`src/rtl/sump_cmd_decoder.sv`:
```
// SUMP host byte decoder: assembles 1-byte short and 5-byte long commands from UART bytes,
// strobes each completed command to the controller and aborts stalled or corrupted long commands.
module sump_cmd_decoder #(
    parameter int unsigned TIMEOUT_CYCLES = 100000,
    parameter logic [7:0]  LONG_MASK      = 8'h80
) (
    input  logic        clock,
    input  logic        reset,
    input  logic [7:0]  rx_data,
    input  logic        rx_valid,
    input  logic        rx_error,
    output logic [7:0]  opcode,
    output logic [31:0] command,
    output logic        cmd_recv_rx,
    output logic        cmd_abort,
    output logic        busy
);

    localparam int unsigned TW = (TIMEOUT_CYCLES > 2) ? $clog2(TIMEOUT_CYCLES) : 1;
    // Abort is registered, so the decision is taken one cycle before the pulse is due.
    localparam logic [TW-1:0] TIMER_LIMIT = TW'(TIMEOUT_CYCLES - 2);
    localparam logic [TW-1:0] TIMER_MAX   = TW'(TIMEOUT_CYCLES - 1);

    typedef enum logic {
        IDLE = 1'b0,
        ARG  = 1'b1
    } state_t;

    state_t        r_state;
    logic [1:0]    r_count;
    logic [TW-1:0] r_timer;
    logic [7:0]    r_stageOp;
    logic [31:0]   r_stageArg;
    logic [7:0]    r_opcode;
    logic [31:0]   r_command;
    logic          r_recv;
    logic          r_abort;

    state_t        w_stateNext;
    logic [1:0]    w_countNext;
    logic [TW-1:0] w_timerNext;
    logic [7:0]    w_stageOpNext;
    logic [31:0]   w_stageArgNext;
    logic [7:0]    w_opcodeNext;
    logic [31:0]   w_commandNext;
    logic          w_recvNext;
    logic          w_abortNext;
    logic          w_isLong;

    assign w_isLong = (rx_data & LONG_MASK) != 8'h00;

    always_ff @(posedge clock) begin
        if (reset) begin
            r_state    <= IDLE;
            r_count    <= 2'd0;
            r_timer    <= '0;
            r_stageOp  <= 8'h00;
            r_stageArg <= 32'h0;
            r_opcode   <= 8'h00;
            r_command  <= 32'h0;
            r_recv     <= 1'b0;
            r_abort    <= 1'b0;
        end else begin
            r_state    <= w_stateNext;
            r_count    <= w_countNext;
            r_timer    <= w_timerNext;
            r_stageOp  <= w_stageOpNext;
            r_stageArg <= w_stageArgNext;
            r_opcode   <= w_opcodeNext;
            r_command  <= w_commandNext;
            r_recv     <= w_recvNext;
            r_abort    <= w_abortNext;
        end
    end

    always_comb begin
        w_stateNext    = r_state;
        w_countNext    = r_count;
        w_timerNext    = r_timer;
        w_stageOpNext  = r_stageOp;
        w_stageArgNext = r_stageArg;
        w_opcodeNext   = r_opcode;
        w_commandNext  = r_command;
        w_recvNext     = 1'b0;
        w_abortNext    = 1'b0;
        case (r_state)
            IDLE: begin
                if (rx_valid && !rx_error) begin
                    if (w_isLong) begin
                        w_stageOpNext  = rx_data;
                        w_stageArgNext = 32'h0;
                        w_countNext    = 2'd0;
                        w_timerNext    = '0;
                        w_stateNext    = ARG;
                    end else begin
                        w_opcodeNext  = rx_data;
                        w_commandNext = 32'h0;
                        w_recvNext    = 1'b1;
                    end
                end
            end
            ARG: begin
                if (rx_valid) begin
                    if (rx_error) begin
                        w_abortNext = 1'b1;
                        w_stateNext = IDLE;
                    end else begin
                        // Argument arrives least-significant byte first.
                        w_stageArgNext[8*r_count +: 8] = rx_data;
                        w_timerNext = '0;
                        w_countNext = r_count + 2'd1;
                        if (r_count == 2'd3) begin
                            w_opcodeNext  = r_stageOp;
                            w_commandNext = w_stageArgNext;
                            w_recvNext    = 1'b1;
                            w_stateNext   = IDLE;
                        end
                    end
                end else if (r_timer == TIMER_LIMIT) begin
                    w_abortNext = 1'b1;
                    w_stateNext = IDLE;
                end else if (r_timer != TIMER_MAX) begin
                    w_timerNext = r_timer + TW'(1);
                end
            end
            default: w_stateNext = IDLE;
        endcase
    end

    assign opcode      = r_opcode;
    assign command     = r_command;
    assign cmd_recv_rx = r_recv;
    assign cmd_abort   = r_abort;
    assign busy        = (r_state == ARG);

endmodule
```
`config.mk`:
```
export PLATFORM = asap7
export DESIGN_NAME = sump_cmd_decoder
export DESIGN_NICKNAME = d
export VERILOG_FILES = /design/src/rtl/sump_cmd_decoder.sv
export SDC_FILE = /design/constraint.sdc
export NUM_CORES = 1
export LEC_CHECK = 0
export BUFFER_PORTS_ARGS = -buffer_cell BUFx2_ASAP7_75t_R
export CORE_ASPECT_RATIO = 0.7
export CORE_MARGIN = 1.2
export CORE_UTILIZATION = 50
export CORNER = BC
export DETAILED_ROUTE_END_ITERATION = 10
export PLACE_DENSITY = 0.69
export SYNTH_ARGS = -nofsm -noshare
export SYNTH_HDL_FRONTEND = slang
export SYNTH_SLANG_ARGS = --single-unit
```
`constraint.sdc`:
```
# times in ps, capacitances in fF
create_clock -name clock -period 295 [get_ports clock]
set_clock_uncertainty 5 [all_clocks]
set_input_delay 14.75 -clock clock [delete_from_list [all_inputs] [get_ports clock]]
set_output_delay 14.75 -clock clock [all_outputs]
set_load 3 [all_outputs]
```
==> Word-level counts from Yosys, hierarchy flattened <==
Index checks and enable logic that the tools add are counted.
{ "totals": {"regBits": 102, "in_bits": 12} }
{ "classes": {"add_sub_neg": 3, "n_eq_ne": 12, "n_shift": 2, "muxes": 46, "n_bitwise": 1, "n_reduce_logical": 7} }
{ "ops": {"columns": ["cell", "count"], "rows": [
  ["32-bit 2-to-1 mux", 9],
  ["32-bit one-hot mux with 2 select lines", 2],
  ["17-bit 2-to-1 mux", 6],
  ["8-bit 2-to-1 mux", 5],
  ["5-bit negator with 34-bit output", 1],
  ["17-bit one-hot mux with 2 select lines", 1],
  ["8-bit by 34-bit variable shift with 32-bit output, first input constant", 1],
  ["8-bit by 34-bit indexed part select with 32-bit output", 1],
  ["32-bit bitwise mux", 1],
  ["17-bit by 1-bit adder with 17-bit output, second input constant", 1],
  ["17-bit equality test, second input constant", 1],
  ["17-bit inequality test, second input constant", 1],
  ["8-bit one-hot mux with 2 select lines", 1],
  ["1-bit 2-to-1 mux", 14],
  ["2-bit inequality test, second input constant", 5],
  ["5-bit AND reduction", 2],
  ["2-bit 2-to-1 mux", 4],
  ["3-bit inequality test, second input constant", 2],
  ["1-bit one-hot mux with 2 select lines", 2],
  ["2-bit one-hot mux with 2 select lines", 1],
  ["4-bit AND reduction", 1],
  ["3-bit by 2-bit inequality test with 1-bit output, second input constant", 1],
  ["3-bit AND reduction", 1],
  ["2-bit by 1-bit adder with 2-bit output, second input constant", 1],
  ["other kinds (6)", 6]
]} }

==> Logic depth before layout (Yosys ltp) <==
Gate-level depths: netlist (run 1).
{ "logic_depth": {"ltp_word": 7, "ltp_mapped": 8, "mapped_depth_nobuf": 5} }

==> Worst setup path after synthesis (run 1) <==
No wires, ideal clock.
{ "synth_timing": {"path_type": "flip-flop to flip-flop", "startpoint": "reg r_timer[1]", "endpoint": "reg r_timer[13]", "setup_time_ps": 10.1, "arrival_time_ps": 205.3, "path_slack_ps": 74.6, "path_stages_with_launch": 7, "period_less_slack_ps": 220.4, "path_cell_list": "DFFHQNx1 > OR5x1 > OR4x1 > BUFx6f > OA21x2 > OR4x1 > OA211x2"} }
{ "synth_via": {"elab_chain_len": 5, "word_cells_on_any_way": 10, "cone_classes": "add/sub (1); eq/ne (4); mux (4); reduce/logical (1)"} }
{ "synth_rtl": {"columns": ["item", "line", "source"], "rows": [
  ["start: declaration", "31", "logic [TW-1:0] r_timer;"],
  ["start signal: assignment", "66", "r_timer <= w_timerNext;"],
  ["17-bit by 1-bit adder with 17-bit output", "123", "w_timerNext = r_timer + TW'(1);"],
  ["17-bit 2-to-1 mux", "122", "end else if (r_timer != TIMER_MAX) begin"],
  ["17-bit 2-to-1 mux", "119", "end else if (r_timer == TIMER_LIMIT) begin"],
  ["17-bit 2-to-1 mux", "103", "if (rx_valid) begin"],
  ["17-bit one-hot mux with 2 select lines", "86", "case (r_state)"]
]} }
Several ways; a longest one is shown, not always the timed one. The select of a mux whose other input is x is not followed.
A chain may end at the register's enable or synchronous reset.

==> Final worst setup path (run 1) <==
{ "layout_timing": {"startpoint": "reg r_count[0]", "endpoint": "reg r_opcode[5], in the netlist opcode[5]"} }
{ "layout_via": {"elab_chain_len": 3} }
{ "layout_rtl": {"columns": ["item", "line", "source"], "rows": [
  ["start: declaration", "30", "logic [1:0] r_count;"],
  ["start signal: assignment", "65", "r_count <= w_countNext;"],
  ["2-bit equality test", "112", "if (r_count == 2'd3) begin"],
  ["2-bit by 1-bit inequality test with 1-bit output (no source line)", null, null],
  ["5-bit AND reduction (no source line)", null, null],
  ["end signal: assignment", "69", "r_opcode <= w_opcodeNext;"],
  ["end: declaration", "34", "logic [7:0] r_opcode;"]
]} }
Every way passes these cells.

==> results of run 1 <==
==> flip-flops by register name, summed over array words and instances, names as in the netlist <==
name,count
busy,1
cmd_abort,1
cmd_recv_rx,1
command,32
opcode,8
r_count,2
r_stageArg,31
r_stageOp,8
r_timer,17
==> cell usage after synthesis, drive strengths merged <==
cell	count	area [sq um]
AOI21	2	0.233
NOR3	3	0.481
AO21	5	0.437
OAI21	2	0.233
AND2	10	0.875
AO32	3	0.350
AOI211	12	2.10
OA211	102	11.9
AND3	3	0.262
DFFHQN	101	29.5
OA33	1	0.146
AOI22	7	1.02
NAND2	97	8.49
NAND3	1	0.160
INV	67	2.93
OR3	21	1.84
AO22	7	0.919
OAI22	3	0.437
OR5	3	0.350
OR2	29	2.54
OR4	11	1.12
OA31	1	0.219
NOR2	8	0.700
OA21	10	1.02
BUF	44	3.30
AND4	1	0.102
==> per-stage QoR <==
| step | cells | hold WS, ps | setup WS, ps |
|---|---|---|---|
| floorplan | 554 | 20.8 | 74.6 |
| global placement | 645 | 29.1 | 47.4 |
| detailed placement | 645 | 30.8 | 39.7 |
| CTS | 675 | 0.370 | 31.5 |
| global route | 677 | 0.188 | 20.2 |
| finish | 677 | 2.06 | 30.0 |
==> routing by layer <==
metal	GRT usage [%]	wire, um	vias to the layer above
M1	-	-	2004
M2	22.0	616	2789
M3	15.0	630	333
M4	3.00	151	38
M5	2.04	35	0
M6	0	0	0
M7	0	0	-
==> critical path, stage by stage, from the launching register on <==
cell and delay (ps):
DFFHQNx1 58, NOR2x1 24, NOR2x1 31, NOR3x1 62, OA211x2 54, AOI211x1 11
==> worst max-delay path by stage <==
| stage | from | endpoint | cells past startpoint |
|---|---|---|---|
| after floorplan | r_timer[1]$_SDFFE_PP0P_ | r_timer[13]$_SDFFE_PP0P_ | 6 |
| after global placement | r_count[0]$_SDFFE_PP0P_ | opcode[4]$_SDFFE_PP0P_ | 5 |
| after detailed placement | r_count[0]$_SDFFE_PP0P_ | opcode[5]$_SDFFE_PP0P_ | 5 |
| after CTS | r_count[0]$_SDFFE_PP0P_ | opcode[5]$_SDFFE_PP0P_ | 5 |
| after global routing | r_count[0]$_SDFFE_PP0P_ | opcode[5]$_SDFFE_PP0P_ | 5 |
| final | r_count[0]$_SDFFE_PP0P_ | opcode[5]$_SDFFE_PP0P_ | 5 |
==> kinds of logic after synthesis <==
group           count (synthesis)  share of synthesized area, %
simple gates                  187                          23.6
flops                         101                          41.1
compound gates                155                          26.6
buf+inv                       111                          8.69
==> power by group through the flow <==
stage                     clock [mW]  sequential, mW  combinational [mW]
after floorplan                    0           0.579               0.116
after global placement             0           0.581               0.142
after detailed placement           0           0.581               0.144
after CTS                      0.297           0.561               0.149
after global routing           0.311           0.562               0.157
final                          0.294           0.561               0.149
==> final cells by class <==
| type | instances | area [sq um] | area share (%) |
|---|---|---|---|
| flip-flops and latches | 101 | 29.5 | 37.7 |
| repair buffers | 80 | 6.02 | 7.71 |
| inverters | 67 | 2.93 | 3.75 |
| multi-input cells | 342 | 35.9 | 46.0 |
| well taps | 72 | 2.10 | 2.69 |
| clock buffers | 15 | 1.65 | 2.11 |
==> impl_metrics.tcl, run 1 <==
set metrics [dict create \
    status "completed" \
    final_area_sq_um 78.1 \
    syn-instance-count 554 \
    yosysWarningCount 1 \
    num_vias 5164 \
    port_buffers 54 \
    worstMarginPinSlew_ps 122 \
    clockBufferDepth 2 \
    cts_resized 0 \
    synth_nets 566 \
    hold_depth 3 \
    core_sq_um 139 \
    cp_max_fo 24 \
    p_sw_mw 0.261 \
    routabilityCongestion 0.562 \
    syn_avg_cell_area_sq_um 0.129 \
    clock-root-buffer "BUFx4" \
    pin_count 55 \
    finalMaxSlewViolations 0 \
    die_y_um 12.4 \
    reg2reg_depth 5 \
    drive_above_1_share_pct 41.0 \
    ys_types 28 \
    grt_max_degree 56 \
    cts_buffers 9 \
    power_density_nw_per_um2 12900 \
    nNetsFinal 613 \
    min_from "rx_data[6]" \
    dpl-instance-area_sq_um 75.2 \
    synth-seq-cells 101 \
    period_minus_slack_ps 265 \
    finalHoldViolCount 0 \
    r2r-end "opcode[5]$_SDFFE_PP0P_" \
    dieArea_sq_um 207 \
    r2r-start "r_count[0]$_SDFFE_PP0P_" \
    required_ps 326 \
    diodes 0 \
    max_cap_violations 0 \
    grt_overflow 0 \
    die-width_um 16.7 \
    wl_per_cell_um 2.12 \
    drt_drc_violations_left 0 \
    area_growth_pct 9.04 \
    fillCellCount 719 \
    switching_share_pct 26.0 \
    peakVddDrop_mv 2.93 \
    p_seq_share_pct 55.9 \
    clock_latency_ps 49 \
    row_count 36 \
    fmax_mhz 3770 \
    grt_usage_pct 8.58 \
    postCtsHoldBufs 15 \
    endpoint_kind "flop" \
    ys_seq_area_share_pct 41.1 \
    cts_tree "done" \
    cts.reportedPaths.clkPinSlew_ps 21 \
    antenna_left 0 \
    clkPwrFrac_pct 29.2 \
    layout_common_cells "OA211x2, DFFHQNx1, NAND2x1" \
    criticalPathCategory "reg -> reg" \
    p_int_mw 0.743 \
    design_power_total_mw 1.00 \
    power.share.combinational_pct 14.9 \
    setup_violations 0 \
    period_share_pct 89.8 \
    p_leak_nw 49.7 \
    fin_util_pct 56.3 \
    first_pass_iters 3 \
    rsz0062_at_grt "false" \
    cts_sinks 101 \
    cts_setup_buffers 0 \
    min_path_type "in -> reg" \
    whs_endpoint "r_stageOp[6]$_SDFFE_PP0P_" \
    critPathArrivalTime_ps 296 \
    initial_core_util_pct 51.7 \
    htreeDepth 3 \
    tns_ps 0 \
    syn_area_sq_um 71.6 \
    dp.final_hpwl_um 954 \
    grt_pass1_wl_um 2300 \
    regToRegSetupSlack_ps 30 \
    critPathLaunchType "flop" \
    slew_headroom_pct 61.9 \
    drt_iter0_drc 123 \
    mostFrequentLayoutCell "OA211x2" \
    grt_pass1_vias 4616 \
    viasPerCell 7.63 \
    routed_wl_um 1430 \
]
(Power assumes the default switching activity.)
==> inputs of run 2 (changes only) <==
CORE_UTILIZATION = 51   (was 50)
CTS_CLUSTER_DIAMETER = 10   (was default)
PLACE_DENSITY = 0.7   (was 0.69)
==> run 2 against run 1 <==
Hold slack better by 3.1 ps. First-iteration DRC count is 21% higher. Maximum frequency is 7.8% higher. Die area is 1.6% lower. Routed wire length is 0.35% higher. Count of clock-buffer cells in the layout is 1 lower. Sequential cell count stayed put. Highest routed layer unchanged. Register-to-register slack better by 19 ps. Combinational power hardly changed. Global-route usage is 0.051 points higher. Largest cell class unchanged. Setup slack better by 19 ps.
==> impl_metrics.tcl, run 2 (same netlist as run 1, synthesis figures left out) <==
set metrics [dict create \
    status "completed" \
    area_growth_pct 9.47 \
    clkPwrFrac_pct 31.2 \
    cts.reportedPaths.clkPinSlew_ps 23 \
    first_pass_iters 4 \
    cts_sinks 101 \
    initial_core_util_pct 52.3 \
    routabilityCongestion 0.565 \
    drt_drc_violations_left 0 \
    nNetsFinal 614 \
    layout_common_cells "OA211x2, DFFHQNx1, NAND2x1" \
    largest_register_ff_count 32 \
    worstMarginPinSlew_ps 108 \
    cts_tree "done" \
    power_density_nw_per_um2 13200 \
    row_count 36 \
    reg2reg_depth 5 \
    p_int_mw 0.760 \
    p_seq_share_pct 54.4 \
    grt_max_degree 56 \
    num_vias 5193 \
    clock_latency_ps 51 \
    hold_depth 4 \
    diodes 0 \
    peakVddDrop_mv 3.39 \
    rsz0062_at_grt "false" \
    grt_overflow 0 \
    criticalPathCategory "reg -> reg" \
    p_sw_mw 0.272 \
    period_minus_slack_ps 246 \
    fin_ws_ps 49.3 \
    antenna_left 0 \
    switching_share_pct 26.3 \
    fin_hold_ws_ps 5.14 \
    viasPerCell 7.65 \
    cp_max_fo 33 \
    r2r-start "busy$_SDFF_PP0_" \
    pin_count 55 \
    die-width_um 16.6 \
    drive_above_1_share_pct 41.2 \
    routed_wl_um 1440 \
    core_sq_um 137 \
    min_path_type "in -> reg" \
    setup.worst_path.end "command[5]$_SDFFE_PP0P_" \
    die_y_um 12.3 \
    max_cap_violations 0 \
    cts_resized 0 \
    regToRegSetupSlack_ps 49 \
    p_leak_nw 49.9 \
    fin_util_pct 57.2 \
    tns_ps 0 \
    finalMaxSlewViolations 0 \
    slew_headroom_pct 66.2 \
    finalHoldViolCount 0 \
    clock-root-buffer "BUFx4" \
    period_share_pct 83.3 \
    dieArea_sq_um 204 \
    drt_iter0_drc 149 \
    fmax_mhz 4070 \
    setup_violations 0 \
    grt_pass1_wl_um 2280 \
    mostFrequentLayoutCell "OA211x2" \
    dpl_worst_slack_ps 52.4 \
    port_buffers 54 \
    grt_usage_pct 8.64 \
    power.share.combinational_pct 14.4 \
    grt_pass1_vias 4606 \
    clockBufferDepth 2 \
    r2r-end "command[5]$_SDFFE_PP0P_" \
    dp.final_hpwl_um 953 \
    endpoint_kind "flop" \
    htreeDepth 3 \
    worstSetupStartpoint "busy$_SDFF_PP0_" \
    required_ps 339 \
    cts_setup_buffers 0 \
    critPathArrivalTime_ps 290 \
    critPathLaunchType "flop" \
    cts_buffers 9 \
    wl_per_cell_um 2.12 \
]
run 2: worst min-delay path by stage:
stage | from | end | slack (ps)
after floorplan | rx_data[0] | r_stageOp[0]$_SDFFE_PP0P_ | 21
after global placement | r_timer[10]$_SDFFE_PP0P_ | r_timer[10]$_SDFFE_PP0P_ | 29
final | reset | r_stageOp[7]$_SDFFE_PP0P_ | 5
after global routing | reset | r_stageOp[7]$_SDFFE_PP0P_ | 4
after CTS | reset | r_timer[5]$_SDFFE_PP0P_ | 5
after detailed placement | r_timer[10]$_SDFFE_PP0P_ | r_timer[10]$_SDFFE_PP0P_ | 30
run 2: final cells by class:
class / instances / area (sq um)
tap: 72 / 2.10
timing repair buffer: 81 / 6.09
inverter: 67 / 2.93
clock buffer: 14 / 1.74
fill: 717 / 58.6
multi-input combinational: 342 / 35.9
sequential: 101 / 29.5
clock inverter: 2 / 0.146
run 2: per-stage QoR:
step	total power, mW	instance area (sq um)	instances
final	1.03	78.4	679
after global routing	1.06	78.4	679
after CTS	1.04	78.4	679
after detailed placement	0.725	75.2	645
after global placement	0.723	75.2	645
after floorplan	0.696	71.6	554
run 2: power groups by stage:
stage | Clock [mW] | Sequential (mW) | Combinational, mW
5_1_grt | 0.340 | 0.563 | 0.156
3_5_place_dp | 0 | 0.582 | 0.143
3_3_place_gp | 0 | 0.582 | 0.141
4_1_cts | 0.325 | 0.562 | 0.149
2_1_floorplan | 0 | 0.579 | 0.116
6_report | 0.322 | 0.562 | 0.148
run 2: layer usage:
metal | wire (um) | part of all wire (%) | GRT usage [%]
M7 | 0 | 0 | 0
M6 | 0 | 0 | 0
M5 | 31 | 2.2 | 1.95
M4 | 159 | 11 | 3.50
M3 | 632 | 44 | 14.9
M2 | 616 | 43 | 22.0
run 2: worst max-delay path: stages (launching register included):
cell and delay [ps]:
DFFHQNx1 72, NOR2x1 42, OR3x1 29, BUFx3 35, OR2x2 25, OA211x2 25
run 2: what timing repair did:
action / 4_1_cts / 5_1_grt
endpoints found under the hold margin: 21 / 0
setup endpoints to repair: 0 / 0
hold buffers: 18 / 0
==> inputs of run 3 (changes only) <==
ABC_AREA = 1   (was default)
clock period = 245 ps   (was 295 ps; I/O delays follow)
==> run 3 against run 2 <==
Register-to-register slack got worse by 36 ps. Sequential share of layout area down 2.4 points. Critical path type unchanged. Routed wire length increased by 0.76%. Combinational power grew 24%. Count of clock-buffer cells in the layout fell by 1. Hold slack worse by 2.5 ps. Total power up 15%. Via count is 0.23% higher. Synthesized cell count rose by 10%. Maximum frequency is 6.2% higher. Highest routed layer is now M6. Die area up 6.5%. Sequential power grew 21%.
==> impl_metrics.tcl, run 3 <==
set metrics [dict create \
    drt_drc_violations_left 0 \
    clock-root-buffer "BUFx4" \
    period_minus_slack_ps 231 \
    status "completed" \
    cp_max_fo 14 \
    finalHoldViolCount 0 \
    clockBufferDepth 2 \
    dieArea_sq_um 217 \
    m4WireLength_um 94 \
    diodes 0 \
    postCtsHoldBufs 15 \
    drt_iter0_drc 108 \
    criticalPathCategory "reg -> reg" \
    power_density_nw_per_um2 14200 \
    routabilityCongestion 0.587 \
    critPathLaunchType "flop" \
    yosysTopAreaCellShare_pct 38.2 \
    clock_latency_ps 50 \
    syn-instance-count 611 \
    yosysWarningCount 1 \
    multi_input_area_sq_um 40.6 \
    async_flop_share_pct 0 \
    grt_pass1_vias 4714 \
    grt_usage_pct 8.13 \
    syn_avg_cell_area_sq_um 0.126 \
    setup_violations 0 \
    required_ps 277 \
    ys_types 30 \
    layout_common_cells "NAND2x1, DFFHQNx1, INVx1" \
    htreeDepth 3 \
    cts_buffers 9 \
    area_growth_pct 8.52 \
    ys_seq_area_share_pct 38.2 \
    nNetsFinal 676 \
    initial_core_util_pct 52.8 \
    fillCellCount 745 \
    drt-m2-wl_um 675 \
    first_pass_iters 4 \
    yosysMostFrequentCell "NAND2x1" \
    routed-wl-m3_um 653 \
    grt_pass1_wl_um 2330 \
    p_leak_nw 50.2 \
    routed_wl_um 1450 \
    synth_area_leader_cell "DFFHQNx1" \
    num_vias 5205 \
    synth_nets 623 \
    largest_register_ff_count 32 \
    rsz0062_at_grt "false" \
    wl_per_cell_um 1.96 \
    mostFrequentLayoutCell "NAND2x1" \
    die_y_um 12.7 \
    pin_count 55 \
    syn_area_sq_um 77.2 \
    synth-seq-cells 101 \
    grt_max_degree 81 \
    tns_ps 0 \
    fmax_mhz 4320 \
    finalMaxSlewViolations 0 \
    drive_above_1_share_pct 29.7 \
    cts_resized 0 \
    cts_tree "done" \
    synth-main-ff-cell "DFFHQNx1" \
    endpoint_kind "flop" \
    critPathArrivalTime_ps 263 \
    regArea_sq_um 29.5 \
    dp.final_hpwl_um 1010 \
    peakVddDrop_mv 4.07 \
    viasPerCell 7.02 \
    cts_setup_buffers 0 \
    synthTopCellsByArea "DFFHQNx1, NAND2x1, OA211x2, AOI21x1, INVx1" \
    yosys-top-cells-count "NAND2x1, DFFHQNx1, INVx1" \
    grt_overflow 0 \
    die-width_um 17.1 \
    max_cap_violations 0 \
    fin_util_pct 57.3 \
    row_count 37 \
    port_buffers 54 \
    worstMarginPinSlew_ps 152 \
    core_sq_um 146 \
    cts_sinks 101 \
    slew_headroom_pct 52.4 \
    cts.reportedPaths.clkPinSlew_ps 20 \
    period_share_pct 94.4 \
    antenna_left 0 \
    min_path_type "in -> reg" \
]
-- run 3: cell types whose count changed after synthesis, sizes merged, moves of 9 or more --
cell    change
AO21       +31
AOI21      +54
AOI211     -12
INV        +21
NAND2      +28
NAND3      +11
NOR2       +26
OA211      -33
OAI21       +9
OR2        -29
OR3        -21
OR4         -9
-- run 3: final timing paths --
| kind | endpoint | slack (ps) | from | cells past startpoint |
|---|---|---|---|---|
| worst max-delay path | r_timer[1]$_SDFFE_PP0P_ | 14 | busy$_SDFF_PP0_ | 8 |
| worst min-delay path | opcode[0]$_SDFFE_PP0P_ | 3 | rx_data[0] | 5 |
| worst max register to register | r_timer[1]$_SDFFE_PP0P_ | 14 | busy$_SDFF_PP0_ | 8 |
| worst min register to register | r_stageOp[0]$_SDFFE_PP0P_ | 34 | r_stageOp[0]$_SDFFE_PP0P_ | 1 |
-- run 3: critical path: stages, from the launching register on --
cell      delay [ps]
DFFHQNx1          69
INVx8             13
NAND2x2           25
INVx6             16
NAND3x2           18
NOR2x2            10
NOR2x2            32
NAND2x1           13
AOI21x1           10
-- run 3: through the flow --
stage	hold slack, ps	setup WS, ps	std cells	power [mW]	area, sq um
2_1_floorplan	12.1	39.5	611	0.852	77.2
3_3_place_gp	33.4	19.2	712	0.880	81.3
3_5_place_dp	33.7	17.4	712	0.882	81.3
4_1_cts	1.42	17.0	741	1.19	83.8
5_1_grt	1.73	6.22	741	1.22	83.8
6_report	2.65	13.7	741	1.19	83.8
-- run 3: per-layer routing --
metal	GRT usage (%)	part of all wire, %	up-vias
M7	0	0	-
M5	1.63	1.7	3
M6	0	0.14	0
M3	14.5	45	220
M2	21.0	47	2836
M1	-	-	2109
M4	2.55	6.5	37
-- run 3: final cells by class --
cell class	instances	share of cell area (%)
clock inverter	1	0.0870
sequential	101	35.2
timing repair buffer	79	7.26
multi-input combinational	385	48.5
inverter	88	4.84
clock buffer	13	1.60
tap	74	2.58
-- run 3: cell families (layout without fill, tap and decap cells) --
logic type	count (synthesis)	count (layout)	synth area share, %
AO/OA/AOI/OAI	188	188	27.3
XOR/XNOR	6	6	1.25
buffers and inverters	125	181	9.33
flip-flops	101	101	38.2
AND/OR/NAND/NOR	191	191	24.0
-- run 3: power by group --
part,switching (mW),internal [mW],leakage [nW],total (mW)
Sequential,0.0232,0.655,16.5,0.678
Combinational,0.105,0.0793,32.6,0.184
Clock,0.199,0.125,1.04,0.324
